## src/rtl/spinv_pipe.sv

```systemverilog
// spinv_pipe: elastic dual-rail pipeline with per-stage optional rail inversion.
//
// Carries WIDTH dual-rail pairs through DEPTH registered stages with a
// valid/ready handshake. Stage k inverts both rails when INV_MASK[k] is set,
// which flips both the logic value and the spacer polarity. Incoming words are
// classified as complete, spacer or malformed. Only complete words enter the
// pipe. Spacers are swallowed. Malformed words are swallowed and raise the
// sticky err flag. While no word is presented, the outputs show the output
// spacer OUT_SP.
//
// Ports:
//   clk, rst            clock (rising edge), asynchronous active-high reset
//   in_t, in_f          input true/false rails
//   in_valid, in_ready  input handshake
//   out_t, out_f        output true/false rails (OUT_SP spacer when idle)
//   out_valid, out_ready output handshake
//   err                 sticky malformed-input flag
//   drop_cnt            saturating count of malformed words consumed
//                       (present only when SPINV_PIPE_STAT_EN is defined)
//
// Optional feature macro: SPINV_PIPE_STAT_EN
module spinv_pipe #(
  parameter int unsigned      WIDTH    = 8,
  parameter int unsigned      DEPTH    = 2,
  parameter logic [DEPTH-1:0] INV_MASK = '1,
  parameter logic             IN_SP    = 1'b0
) (
  input  logic             clk,
  input  logic             rst,
  input  logic [WIDTH-1:0] in_t,
  input  logic [WIDTH-1:0] in_f,
  input  logic             in_valid,
  output logic             in_ready,
  output logic [WIDTH-1:0] out_t,
  output logic [WIDTH-1:0] out_f,
  output logic             out_valid,
  input  logic             out_ready,
  output logic             err
`ifdef SPINV_PIPE_STAT_EN
  ,
  output logic [7:0]       drop_cnt
`endif
);

  localparam logic OUT_SP = IN_SP ^ (^INV_MASK);

  // Spacer polarity held by stage k: the input polarity flipped by every
  // inverting stage up to and including k.
  function automatic logic stage_sp(input int unsigned k);
    logic s;
    s = IN_SP;
    for (int unsigned j = 0; j < DEPTH; j++) begin
      if (j <= k) s = s ^ INV_MASK[j];
    end
    return s;
  endfunction

  logic [WIDTH-1:0] t_q [DEPTH];
  logic [WIDTH-1:0] f_q [DEPTH];
  logic [DEPTH-1:0] v_q, v_d;
  logic             err_q, err_d;

  logic [DEPTH-1:0] leave;  // stage k contents move on this cycle
  logic [DEPTH-1:0] ld;     // stage k captures new contents this cycle

  logic [WIDTH-1:0] code_vec, sp_vec;
  logic             w_complete, w_spacer, w_malformed, in_fire;

  // Word classification.
  always_comb begin
    code_vec    = in_t ^ in_f;
    sp_vec      = ~(in_t ^ {WIDTH{IN_SP}}) & ~(in_f ^ {WIDTH{IN_SP}});
    w_complete  = &code_vec;
    w_spacer    = &sp_vec;
    w_malformed = !w_complete && !w_spacer;
  end

  // Ready propagates backwards from out_ready. A stage leaves when the next
  // stage is empty or is itself leaving. This chain is combinational end to
  // end, so a full pipe still accepts a word when out_ready is high.
  always_comb begin
    int unsigned k;
    k        = 0;
    leave    = '0;
    ld       = '0;
    leave[DEPTH-1] = v_q[DEPTH-1] && out_ready;
    for (int unsigned j = 1; j < DEPTH; j++) begin
      k        = DEPTH - 1 - j;
      leave[k] = v_q[k] && (!v_q[k+1] || leave[k+1]);
    end
    in_ready = !v_q[0] || leave[0];
    in_fire  = in_valid && in_ready;
    ld[0]    = in_fire && w_complete;
    for (int unsigned m = 1; m < DEPTH; m++) begin
      ld[m] = v_q[m-1] && (!v_q[m] || leave[m]);
    end
    v_d   = ld | (v_q & ~leave);
    err_d = err_q || (in_fire && w_malformed);
  end

  always_ff @(posedge clk or posedge rst) begin
    if (rst) begin
      v_q   <= '0;
      err_q <= 1'b0;
      for (int unsigned k = 0; k < DEPTH; k++) begin
        t_q[k] <= {WIDTH{stage_sp(k)}};
        f_q[k] <= {WIDTH{stage_sp(k)}};
      end
    end else begin
      v_q   <= v_d;
      err_q <= err_d;
      if (ld[0]) begin
        t_q[0] <= in_t ^ {WIDTH{INV_MASK[0]}};
        f_q[0] <= in_f ^ {WIDTH{INV_MASK[0]}};
      end
      for (int unsigned k = 1; k < DEPTH; k++) begin
        if (ld[k]) begin
          t_q[k] <= t_q[k-1] ^ {WIDTH{INV_MASK[k]}};
          f_q[k] <= f_q[k-1] ^ {WIDTH{INV_MASK[k]}};
        end
      end
    end
  end

  // Idle output is muxed from the valid bit, so it shows the spacer as soon
  // as reset asserts.
  always_comb begin
    out_valid = v_q[DEPTH-1];
    out_t     = out_valid ? t_q[DEPTH-1] : {WIDTH{OUT_SP}};
    out_f     = out_valid ? f_q[DEPTH-1] : {WIDTH{OUT_SP}};
    err       = err_q;
  end

`ifdef SPINV_PIPE_STAT_EN
  logic [7:0] cnt_q, cnt_d;

  always_comb begin
    cnt_d = cnt_q;
    if (in_fire && w_malformed && (cnt_q != '1)) cnt_d = cnt_q + 8'd1;
  end

  always_ff @(posedge clk or posedge rst) begin
    if (rst) cnt_q <= '0;
    else     cnt_q <= cnt_d;
  end

  assign drop_cnt = cnt_q;
`endif

endmodule

```

## config.mk

```make
export PLATFORM = ihp-sg13g2
export DESIGN_NAME = spinv_pipe
export DESIGN_NICKNAME = d
export VERILOG_FILES = /design/src/rtl/spinv_pipe.sv
export SDC_FILE = /design/constraint.sdc
export NUM_CORES = 1
export LEC_CHECK = 0
export ABC_AREA = 1
export BUFFER_PORTS_ARGS = -buffer_cell sg13g2_buf_4
export CAP_MARGIN = 20
export CORE_ASPECT_RATIO = 0.8
export CORE_MARGIN = 20
export CORE_UTILIZATION = 45
export CTS_CLUSTER_SIZE = 4
export DETAILED_ROUTE_END_ITERATION = 7
export HOLD_SLACK_MARGIN = 0.1
export PLACE_DENSITY = 0.73
export SYNTH_ARGS = -nofsm -noshare
export SYNTH_HDL_FRONTEND = slang
export SYNTH_SLANG_ARGS = --single-unit
```

## constraint.sdc

```tcl
create_clock -name clk -period 1.15 [get_ports clk]
set_input_delay 0 -clock clk [delete_from_list [all_inputs] [get_ports clk]]
set_output_delay 0 -clock clk [all_outputs]
set_load 0.02 [all_outputs]
```

# After elaboration in Yosys (flattened, before gate mapping)
# Cells that the tools add are included.
# op_classes
n_mux,2
n_bitwise,9
reduce_logical,15
# op_table
op,n
8-bit NOT,4
8-bit 2-to-1 mux,2
8-bit AND reduction,2
8-bit bitwise AND,1
8-bit bitwise XOR,1
1-bit logical AND,6
1-bit zero test,4
1-bit logical OR,3
2-bit bitwise AND,1
2-bit NOT,1
2-bit OR,1
# totals
word_cells,32
register_bits,35
input_bits,20
out_inout_bits,19

# Logic depth before layout (Yosys ltp)
# Gate-level depths: netlist (run 1).
# depth
ltp_word,7
depth_mapped,11

# Worst setup path after synthesis (run 1)
# Ideal clock, no wire load.
# synth_timing
kind,reg-to-reg
startpoint,register v_q[1]
endpoint,register f_q[10] in the netlist's numbering
path_stages_with_launch,11
required_ns,1.032
arrival_ns,0.888
setup_time_ns,0.118
period_less_slack_ns,1.006
path_buffers,4
setup_slack_ns,0.144
cell_sequence,dfrbpq_1 > buf_8 > nand2b_2 > nor2_2 > nor2b_2 > buf_8 > nand3_1 > buf_4 > buf_16 > nand2_2 > nand2_2
# synth_via
elab_chain_cells,6
elab_cells_between_ends,7
classes_between,reduce/logical (7)
# synth_rtl
element,line,text
from (decl),60,"logic [DEPTH-1:0] v_q, v_d;"
from (signal assigned),110,v_q <= v_d;
1-bit zero test or 1-bit logical AND (tied branches),"89, 86",
1-bit logical OR (*),89,leave[k] = v_q[k] && (!v_q[k+1] || leave[k+1]);
1-bit logical AND (*),89,
1-bit logical OR (*),91,in_ready = !v_q[0] || leave[0];
1-bit logical AND (*),92,in_fire = in_valid && in_ready;
1-bit logical AND (*),93,ld[0] = in_fire && w_complete;
"to (signal, indexed assignment)",107,f_q[k] <= {WIDTH{stage_sp(k)}};
"to (signal, indexed assignment)",119,f_q[k] <= f_q[k-1] ^ {WIDTH{INV_MASK[k]}};
to (decl),59,logic [WIDTH-1:0] f_q [DEPTH];
# Mark *: on every way between the ends. The rest lies on a longest branch, timed or not.
# A chain may end at the register's enable or synchronous reset.

# Worst setup path in the final report (run 1)
# layout_timing
startpoint,input port out_ready
endpoint,register t_q[10] in the netlist's numbering
# layout_via
elab_chain_cells,6
# layout_rtl
element,line,text
from (decl),37,"input logic out_ready,"
1-bit logical AND,86,leave[DEPTH-1] = v_q[DEPTH-1] && out_ready;
1-bit logical OR,89,
1-bit logical AND,89,
1-bit logical OR,91,
1-bit logical AND,92,
1-bit logical AND,93,
"to (signal, indexed assignment)",106,t_q[k] <= {WIDTH{stage_sp(k)}};
"to (signal, indexed assignment)",118,t_q[k] <= t_q[k-1] ^ {WIDTH{INV_MASK[k]}};
to (decl),58,logic [WIDTH-1:0] t_q [DEPTH];
# No other way between the ends.

==> run_results.csv, run 1 <==
group,metric,value,unit
outcome,outcome,"complete, no violations",
place,detailed_place_hpwl,4430,um
timing,finalHoldViolations,0,
layout,most-common-layout-cells,"51 x sg13g2_nand2_1, 47 x sg13g2_buf_4, 35 x sg13g2_dfrbpq_1",
layout,drive_gt1_share,29.2,%
floorplanning,die_h,117,um
clocking,cts_tree,"done",
detailed_routing,metal4RoutedLength,22,um
timing,timing.final.crit_share,94.4,%
timing,maxSlewHeadroom,91.3,%
logic_synthesis,syn-mean-instance-area,16.4,um2
clocking,clock_sink_count,35,
worst_setup_path,critical_path.startpoint,"out_ready",
layout,layout.filler_cells,353,
worst_setup_path,cp_max_fo,8,
detailed_routing,drt_drc,0,
detailed_routing,drt-initial-drc-count,27,
global_route,pin_count_of_the_biggest_net_entering_global_routing,9,
run,maxCapViolations,0,
timing,worstMarginPinSlew,0.219,ns
clocking,cts-buffers-inserted,9,
layout,diodes,0,
timing,final-max-slew-violation-count,0,
floorplanning,floorplan.tapcells,0,
global_route,number_of_global_route_vias_before_repair,1518,
worst_setup_path,worstSetupEndpoint,"t_q[10]",
place,gpl.final_weighted_congestion,0.504,
timing,unrepaired_setup_endpoints_after_global_routing,"no",
global_route,global_route.usage.total,5.10,%
detailed_routing,routed_via_density,4.88,
worst_setup_path,worstReg2RegStart,"v_q[1]",
logic_synthesis,syn_nets,224,
min_path,timing.hold.worst.class,"input pin to async pin",
layout,final_net_count,298,
timing,fanout_violations,0,
clocking,cts-root-to-sink-buffers,2,
worst_setup_path,criticalPathCategory,"input pin to flip-flop",
clocking,cts_setup_buffers,0,
logic_synthesis,ys.flop_type,"sg13g2_dfrbpq_1",
floorplanning,core_area,6890,um2
worst_setup_path,worst_r2r_endpoint,"t_q[10]",
power,totalPowerFinal,2.58,mW
power,p_leak,193,nW
clocking,cts.root.buffer_cell,"sg13g2_buf_4",
logic_synthesis,synth.distinct_cells,21,
floorplanning,die_w,136,um
worst_setup_path,cp_data_arrival_time,1.19,ns
worst_setup_path,critical_path_required,1.26,ns
detailed_routing,wl_metal2,2850,um
worst_setup_path,worst_setup_path_end_kind,"flip-flop",
worst_setup_path,r2r_cells,7,
global_route,grt_overflow,0,
timing,report.final.setup_viol,0,
global_route,grt_first_pass_wirelength,8900,um
global_route,number_of_antenna_violations_at_the_first_check_in_global_routing,0,
logic_synthesis,ys_warnings,1,
timing,fmax,921,MHz
logic_synthesis,register_bit_total_from_synthesis,35,
power,power_density,601,nW/um2
logic_synthesis,synth.cell_area,3340,um2
detailed_routing,via_count,1370,
timing,setup-tns-final,0,ns
logic_synthesis,synth_cells,204,
logic_synthesis,synth_seq_area_share,51.4,%
detailed_routing,residual_antenna_violating_net_count_after_detailed_routing,0,
timing,timing.clock.skew,0.00375,ns
floorplanning,design.portCount,39,
worst_setup_path,start_kind,"input pin",
clocking,clock_latency,0.22,ns
floorplanning,rows,19,
place,port-buffer-count,38,
detailed_routing,drt_pass1_iterations,4,
layout,area_growth_syn_to_layout,28.5,%
timing,finalWorstPathRequiredPeriod,1.09,ns
worst_setup_path,r2r_setup_slack,0.11,ns
floorplanning,dieArea,16000,um2
floorplanning,initial_core_util,48.4,%
detailed_routing,routed_wl,5550,um
layout,final_common_cell,"sg13g2_nand2_1",
power,max-vdd-ir-drop,4.40,mV
clocking,cts_htree_levels,3,
clocking,path_clk_slew,0.04,ns
detailed_routing,wl_metal3,2670,um
detailed_routing,wl_per_cell,19.7,um
-- sequential cells by signal, indices dropped and copies added (netlist names) --
signal,cells
f_q,16
err,1
t_q,16
v_q,2
-- stage by stage --
stage / setup slack, ns / std cells / area (um2) / utilization, % / hold WS, ns
6_report: 0.0645 / 281 / 4290 / 62.2 / 0.111
5_1_grt: 0.00265 / 281 / 4290 / 62.2 / 0.117
4_1_cts: 0.0622 / 281 / 4290 / 62.2 / 0.108
3_5_place_dp: 0.118 / 250 / 3850 / 55.8 / 0.192
3_3_place_gp: 0.211 / 250 / 3850 / 55.8 / 0.188
2_1_floorplan: 0.144 / 204 / 3340 / - / 0.107
-- routing by layer --
metal / global-route usage [%] / vias to the layer above / share of wire (%)
Metal4: 0 / 0 / 0.40
Metal5: 0 / - / 0
Metal1: - / 801 / -
Metal3: 9.57 / 5 / 48
Metal2: 10.9 / 564 / 51
-- critical path: stages --
cell	delay, ns
sg13g2_dlygate4sd3_1	0.35
sg13g2_buf_4	0.09
sg13g2_nand2b_2	0.10
sg13g2_nor2_2	0.05
sg13g2_nor2b_2	0.13
sg13g2_nand3_1	0.19
sg13g2_buf_1	0.18
sg13g2_nand2_1	0.07
sg13g2_nand2_1	0.04
-- worst min-delay path by stage --
stage,end,start,cells past startpoint
after global routing,f_q[2],rst,2
final,t_q[11],rst,2
after detailed placement,t_q[10],in_t[2],3
after floorplan,f_q[12],in_f[4],2
after CTS,f_q[2],rst,2
after global placement,t_q[10],in_t[2],3
-- Yosys cell counts (2+ instances only) --
master	number	area, um2
sg13g2_nand2_2	21	229
sg13g2_nor2_2	7	76.2
sg13g2_inv_1	28	152
sg13g2_nor2_1	11	79.8
sg13g2_dfrbpq_1	35	1710
sg13g2_xnor2_1	2	29.0
sg13g2_mux2_1	16	290
sg13g2_buf_8	3	70.8
sg13g2_inv_2	2	14.5
sg13g2_nand3_1	17	154
sg13g2_buf_2	2	18.1
sg13g2_nand2_1	51	370
-- timing repair --
item,CTS,global route
endpoints found under the setup margin,0,5
hold buffers,17,0
resized for setup,0,3
endpoints found under the hold margin,17,0
-- layout make-up --
cell class / instances / area (um2) / area share, %
Clock buffer: 9 / 131 / 3.04
Clock inverter: 5 / 27.2 / 0.634
Inverter: 30 / 167 / 3.89
Multi-Input combinational cell: 131 / 1300 / 30.3
Sequential cell: 35 / 1710 / 40.0
Timing Repair Buffer: 71 / 951 / 22.2
-- where the power goes --
group	internal [mW]	switching, mW
registers	1.75	0.0306
clock network	0.299	0.280
logic	0.119	0.0939
total	2.17	0.404
-- kinds of logic (layout without fill, tap and decap cells) --
group,count (synthesis),count (layout),share of synthesized area [%]
simple gates,111,111,28.7
buf+inv,38,115,9.67
flops,35,35,51.4
mux,16,16,8.70
xor+xnor,3,3,1.30
compound gates,1,1,0.272
Note: power is estimated with default switching activity, not from simulation.
==> run 2: changes to the inputs <==
--- a/config.mk
+++ b/config.mk
@@ -5,7 +5,6 @@
 export SDC_FILE = /design/constraint.sdc
 export NUM_CORES = 1
 export LEC_CHECK = 0
-export ABC_AREA = 1
 export BUFFER_PORTS_ARGS = -buffer_cell sg13g2_buf_4
 export CAP_MARGIN = 20
 export CORE_ASPECT_RATIO = 0.8
@@ -14,7 +13,7 @@
 export CTS_CLUSTER_SIZE = 4
 export DETAILED_ROUTE_END_ITERATION = 7
 export HOLD_SLACK_MARGIN = 0.1
-export PLACE_DENSITY = 0.73
+export PLACE_DENSITY = 0.75
 export SYNTH_ARGS = -nofsm -noshare
 export SYNTH_HDL_FRONTEND = slang
 export SYNTH_SLANG_ARGS = --single-unit
==> run 2 against run 1 <==
  * Critical path depth is 4 lower
  * Via count shrank 15%
  * Combinational power is 15% lower
  * Worst hold slack better by 0.015 ns
  * Register-to-register slack got worse by 0.03 ns
  * Sequential share of layout area rose by 3.9 points
  * Critical endpoint is now t_q[8]
  * Global-route usage increased by 0.59 points
  * Sequential power about the same
==> run_results.csv, run 2 <==
group,metric,value,unit
floorplanning,dieArea,14300,um2
floorplanning,core_area,6010,um2
floorplanning,rows,18,
timing,worstMarginPinSlew,0.253,ns
clocking,clock_sink_count,35,
timing,timing.clock.skew,0.00583,ns
clocking,cts_tree,"done",
logic_synthesis,synthMostInstantiatedCell,"sg13g2_dfrbpq_1",
global_route,grt_overflow,0,
timing,finalHoldWorstSlack,0.127,ns
detailed_routing,drt_drc,0,
timing,setup-tns-final,0,ns
logic_synthesis,ys.flop_type,"sg13g2_dfrbpq_1",
clocking,path_clk_slew,0.04,ns
place,detailed_place_hpwl,4010,um
worst_setup_path,criticalPathCategory,"flip-flop to flip-flop",
power,p_leak,166,nW
logic_synthesis,synth.cell_area,2830,um2
layout,most-common-layout-cells,"49 x sg13g2_buf_4, 34 x sg13g2_dfrbpq_1, 26 x sg13g2_mux2_1",
logic_synthesis,synth.cells.most_frequent,"35 x sg13g2_dfrbpq_1, 26 x sg13g2_mux2_1, 16 x sg13g2_and2_1, 6 x sg13g2_mux2_2",
logic_synthesis,synthDominantAreaCellType,"sg13g2_dfrbpq_1",
clocking,cts.root.buffer_cell,"sg13g2_buf_4",
global_route,number_of_global_route_vias_before_repair,1205,
timing,timing.final.crit_share,93.0,%
layout,reg_top3,"f_q (16), t_q (16), v_q (2)",
timing,fanout_violations,0,
clocking,cts_htree_levels,3,
floorplanning,die_h,111,um
place,dpl_worst_slack,0.0143,ns
place,placed_cells_incl_taps,166,
timing,final-max-slew-violation-count,0,
layout,final_net_count,215,
power,power_density,651,nW/um2
layout,drive_gt1_share,30.0,%
place,gpl.final_weighted_congestion,0.494,
logic_synthesis,synth_seq_area_share,60.6,%
place,port-buffer-count,38,
clocking,cts-buffers-inserted,9,
timing,maxSlewHeadroom,89.9,%
power,power_switching,0.370,mW
logic_synthesis,synthDominantCellAreaShare,60.6,%
outcome,outcome,"complete, no violations",
power,max-vdd-ir-drop,5.26,mV
worst_setup_path,worst_setup_path_end_kind,"flip-flop",
global_route,number_of_antenna_violations_at_the_first_check_in_global_routing,0,
logic_synthesis,synth.distinct_cells,21,
clocking,clock_latency,0.22,ns
min_path,timing.hold.worst.class,"input pin to flip-flop",
detailed_routing,drt_pass1_iterations,4,
worst_setup_path,r2r_setup_slack,0.08,ns
logic_synthesis,cell_types_occupying_the_most_area_after_synthesis,"sg13g2_dfrbpq_1 61%, sg13g2_mux2_1 17%, sg13g2_and2_1 5.1%",
detailed_routing,wl_per_cell,27.1,um
logic_synthesis,register_bit_total_from_synthesis,35,
timing,final_critical_path_setup_slack,0.0805,ns
logic_synthesis,syn-mean-instance-area,23.8,um2
clocking,cts_setup_buffers,0,
place,post_dp_cell_area,3440,um2
power,power_share_of_the_sequential_group,69.3,%
power,internal_power_summed_over_all_cells,2.18,mW
layout,diodes,0,
logic_synthesis,synth_cells,119,
worst_setup_path,cp_data_arrival_time,1.18,ns
timing,report.final.setup_viol,0,
global_route,pin_count_of_the_biggest_net_entering_global_routing,9,
logic_synthesis,syn_nets,139,
power,totalPowerFinal,2.55,mW
floorplanning,initial_core_util,47.1,%
timing,finalWorstPathRequiredPeriod,1.07,ns
detailed_routing,residual_antenna_violating_net_count_after_detailed_routing,0,
floorplanning,design.portCount,39,
worst_setup_path,start_kind,"flip-flop",
power,power.share.clock,23.6,%
layout,instances_no_fill,200,
worst_setup_path,cp_max_fo,8,
global_route,use_metal4,0,%
clocking,cts-root-to-sink-buffers,2,
detailed_routing,drt-initial-drc-count,57,
power,share_comb_of_total_power,7.1,%
detailed_routing,via_count,1158,
global_route,most_crowded_layer_after_global_routing,"Metal2",
layout,layout.filler_cells,278,
timing,finalHoldViolations,0,
timing,unrepaired_setup_endpoints_after_global_routing,"no",
global_route,grt_use_metal3,8.07,%
layout,layout.cell_area.non_filler,3910,um2
floorplanning,floorplan.tapcells,0,
timing,fmax,935,MHz
logic_synthesis,ys_warnings,1,
global_route,grt_first_pass_wirelength,8500,um
layout,area_growth_syn_to_layout,38.2,%
layout,final_common_cell,"sg13g2_buf_4",
worst_setup_path,critical_path_required,1.26,ns
floorplanning,die_w,129,um
global_route,grt_use_metal2,15.5,%
layout,utilization_of_the_core_after_routing,65.1,%
detailed_routing,routed_via_density,5.79,
detailed_routing,routed_wl,5420,um
global_route,global_route.usage.total,5.69,%
run,maxCapViolations,0,
power,swShare,14.5,%
==> run 2: cell types whose count changed after synthesis, moves of 10 or more <==
cell	change
sg13g2_nand2_1	-48
sg13g2_inv_1	-24
sg13g2_nand2_2	-21
sg13g2_nand3_1	-17
sg13g2_and2_1	+16
sg13g2_mux2_1	+10
==> run 2: per-layer routing <==
layer	share of wire, %	up-vias	wire, um
Metal1	-	606	-
Metal2	58	516	3120
Metal3	40	36	2160
Metal4	2.6	0	141
Metal5	0	-	0
==> run 2: final cells by class <==
class	count	area (um2)	area share, %
clock buffer	11	145	3.71
clock inverter	5	27.2	0.696
inverter	4	21.8	0.557
multi-input combinational	76	1040	26.6
sequential	35	1720	43.9
timing repair buffer	69	960	24.5
==> run 2: cells by family (layout without fill, tap and decap cells) <==
group,after synthesis,count (layout),synth area share [%]
simple gates,36,36,12.3
flops,35,35,60.6
mux,32,32,20.9
compound gates,4,4,1.54
buf+inv,8,89,2.63
xor+xnor,4,4,2.05
==> run 2: timing repair <==
item | 4_1_cts | 5_1_grt
hold buffers | 18 | 0
setup endpoints to repair | 0 | 8
hold endpoints to repair | 21 | 0
resized for setup | 0 | 1
==> run 2: worst max-delay path: stages, from the launching register on <==
cell	delay [ns]
sg13g2_dfrbpq_2	0.20
sg13g2_nand3b_1	0.06
sg13g2_nand2_1	0.10
sg13g2_nor4_2	0.19
sg13g2_buf_2	0.20
sg13g2_mux2_2	0.21
==> run 2: power groups by stage <==
stage	sequential, mW	clock (mW)	combinational, mW
2_1_floorplan	1.77	0	0.0741
3_3_place_gp	1.78	0	0.136
3_5_place_dp	1.78	0	0.139
4_1_cts	1.76	0.616	0.177
5_1_grt	1.77	0.660	0.193
6_report	1.76	0.601	0.180
==> run 2: worst paths after layout <==
| kind | to | cells after the start | from |
|---|---|---|---|
| max | t_q[8] | 5 | v_q[1] |
| min reg2reg | err | 2 | err |
| max in group asynchronous | v_q[1] | 5 | rst |
| min in group asynchronous | t_q[4] | 3 | rst |
| min | err | 5 | in_f[4] |
| max reg2reg | t_q[8] | 5 | v_q[1] |
==> run 3: changes to the inputs <==
--- a/config.mk
+++ b/config.mk
@@ -7,11 +7,11 @@
 export LEC_CHECK = 0
 export BUFFER_PORTS_ARGS = -buffer_cell sg13g2_buf_4
 export CAP_MARGIN = 20
-export CORE_ASPECT_RATIO = 0.8
 export CORE_MARGIN = 20
 export CORE_UTILIZATION = 45
 export CTS_CLUSTER_SIZE = 4
 export DETAILED_ROUTE_END_ITERATION = 7
+export GPL_TIMING_DRIVEN = 0
 export HOLD_SLACK_MARGIN = 0.1
 export PLACE_DENSITY = 0.75
 export SYNTH_ARGS = -nofsm -noshare
==> run 3 against run 2 <==
  * Maximum frequency fell by 3.8%
  * Critical path type unchanged
  * Sequential power about the same
  * Largest cell class unchanged
  * Global-route usage grew 0.31 points
  * Clock power up 4.0%
==> run_results.csv, run 3 (synthesis results as in run 2) <==
group,metric,value,unit
layout,layout.filler_cells,258,
power,swShare,15.4,%
layout,most-common-layout-cells,"49 x sg13g2_buf_4, 34 x sg13g2_dfrbpq_1, 26 x sg13g2_mux2_1",
power,max-vdd-ir-drop,2.77,mV
floorplanning,initial_core_util,47.5,%
clocking,clock_latency,0.22,ns
timing,setup-tns-final,0,ns
layout,reg_top3,"f_q (16), t_q (16), v_q (2)",
detailed_routing,wl_per_cell,27.5,um
timing,final-max-slew-violation-count,0,
layout,diodes,0,
place,gpl.final_weighted_congestion,0.485,
min_path,timing.hold.worst.class,"input pin to flip-flop",
worst_setup_path,worstReg2RegStart,"v_q[1]",
worst_setup_path,worst_path_largest_cell_delay,0.21,ns
global_route,pin_count_of_the_biggest_net_entering_global_routing,9,
power,share_comb_of_total_power,7.2,%
min_path,timing.hold.worst_endpoint,"err",
detailed_routing,routed_wl,5900,um
timing,fmax,900,MHz
timing,finalHoldViolations,0,
min_path,hold_path_startpoint,"in_t[3]",
global_route,grt_first_pass_wirelength,9050,um
clocking,cts-root-to-sink-buffers,2,
timing,maxSlewHeadroom,91.3,%
worst_setup_path,worst_setup_path_end_kind,"flip-flop",
run,maxCapViolations,0,
place,detailed_place_hpwl,4150,um
worst_setup_path,start_kind,"flip-flop",
worst_setup_path,worst_r2r_endpoint,"f_q[9]",
timing,worstMarginPinSlew,0.218,ns
global_route,number_of_antenna_violations_at_the_first_check_in_global_routing,0,
timing,timing.clock.skew,0.00592,ns
floorplanning,dieArea,14200,um2
timing,timing.final.crit_share,96.6,%
detailed_routing,residual_antenna_violating_net_count_after_detailed_routing,0,
clocking,path_clk_slew,0.04,ns
layout,layout.cell_area.non_filler,4100,um2
floorplanning,design.portCount,39,
place,post_dp_cell_area,3460,um2
detailed_routing,drt_pass1_iterations,4,
timing,fanout_violations,0,
layout,drive_gt1_share,29.9,%
timing,report.final.setup_viol,0,
worst_setup_path,critPathSlowestCell,"sg13g2_dfrbpq_2",
floorplanning,die_h,119,um
worst_setup_path,r2r_setup_slack,0.04,ns
clocking,clock_sink_count,35,
outcome,outcome,"complete, no violations",
power,power.share.clock,24.3,%
layout,area_growth_syn_to_layout,45.0,%
min_path,holdPathStages,5,
layout,utilization_of_the_core_after_routing,68.9,%
worst_setup_path,crit_chain,"buf_16 -> nand3b_1 -> nand2_2 -> nor4_2 -> buf_8 -> buf_1 -> mux2_1",
power,internal_power_summed_over_all_cells,2.18,mW
power,power_share_of_the_sequential_group,68.5,%
detailed_routing,drt_drc,0,
worst_setup_path,cp_data_arrival_time,1.21,ns
layout,final_common_cell,"sg13g2_buf_4",
timing,final_critical_path_setup_slack,0.0388,ns
clocking,cts_tree,"done",
layout,seq_area,1720,um2
worst_setup_path,criticalPathCategory,"flip-flop to flip-flop",
detailed_routing,via_count,1195,
layout,area_of_combinational_cells_with_multiple_inputs,1050,um2
timing,finalWorstPathRequiredPeriod,1.11,ns
clocking,cts_htree_levels,3,
floorplanning,floorplan.tapcells,0,
power,p_leak,155,nW
floorplanning,core_area,5950,um2
detailed_routing,drt-initial-drc-count,58,
floorplanning,die_w,119,um
place,dpl_worst_slack,-0.627,ns
clocking,cts-buffers-inserted,9,
global_route,global_route.usage.total,6.00,%
power,power_density,628,nW/um2
clocking,cts.root.buffer_cell,"sg13g2_buf_4",
floorplanning,rows,20,
worst_setup_path,critical_path_required,1.25,ns
place,port-buffer-count,38,
layout,final_net_count,229,
power,power_switching,0.397,mW
worst_setup_path,cp_max_fo,6,
global_route,grt_overflow,0,
global_route,number_of_global_route_vias_before_repair,1279,
worst_setup_path,r2r_cells,7,
detailed_routing,routed_via_density,5.58,
[run 3: changes by cell type in the layout (fill, tap and decap cells not counted)]
cell | previous run | this run
sg13g2_buf_16 | 0 | 2
sg13g2_buf_1 | 10 | 23
sg13g2_buf_2 | 3 | 2
sg13g2_dlygate4sd3_1 | 18 | 17
sg13g2_nand2_2 | 0 | 2
sg13g2_buf_8 | 0 | 1
sg13g2_nand2_1 | 3 | 1
[run 3: per-stage QoR]
| step | std cells | power (mW) | hold slack [ns] |
|---|---|---|---|
| 6_report | 214 | 2.57 | 0.154 |
| 5_1_grt | 214 | 2.64 | 0.146 |
| 4_1_cts | 212 | 2.57 | 0.00497 |
| 3_5_place_dp | 167 | 1.92 | 0.200 |
| 3_3_place_gp | 157 | 1.91 | 0.192 |
| 2_1_floorplan | 119 | 1.85 | 0.118 |
[run 3: area by class of cell]
type	count	area share, %
inverter	4	0.531
buffer	3	0.973
clock inverter	5	0.664
sequential	35	41.9
clock buffer	11	3.54
timing repair buffer	80	26.9
multi-input combinational	76	25.5
[run 3: layer usage]
layer   routed length, um  GRT usage, %  up-vias
Metal5                  0             0        -
Metal4                 78         0.136        0
Metal3               2250          7.92       12
Metal2               3570          17.2      544
Metal1                  -             -      639
[run 3: power groups by stage]
stage / Combinational, mW / Sequential [mW] / Clock (mW)
2_1_floorplan: 0.0741 / 1.77 / 0
3_3_place_gp: 0.129 / 1.78 / 0
3_5_place_dp: 0.139 / 1.78 / 0
4_1_cts: 0.177 / 1.76 / 0.628
5_1_grt: 0.198 / 1.77 / 0.678
6_report: 0.184 / 1.76 / 0.625
[run 3: critical path: cells and delay by family, from the launching register on]
kind	cells	cell delay [ns]
mux	1	0.17
simple gates	3	0.31
flops	1	0.21
buf+inv	3	0.31
[run 3: what timing repair did]
item | 4_1_cts | 5_1_grt
hold buffers | 16 | 1
endpoints found under the setup margin | 34 | 16
setup buffers | 14 | 4
endpoints found under the hold margin | 18 | 1
pin swaps | 3 | 1
gates resized for setup | 12 | 4
[run 3: worst max-delay path by stage]
stage | start | end | slack, ns | cells past startpoint
2_1_floorplan | v_q[1] | f_q[10] | -0.15 | 6
3_3_place_gp | v_q[1] | t_q[12] | -0.18 | 6
3_5_place_dp | v_q[1] | t_q[12] | -0.63 | 8
4_1_cts | v_q[1] | f_q[15] | -0.005 | 7
5_1_grt | v_q[1] | f_q[9] | -0.02 | 7
6_report | v_q[1] | f_q[9] | 0.04 | 7
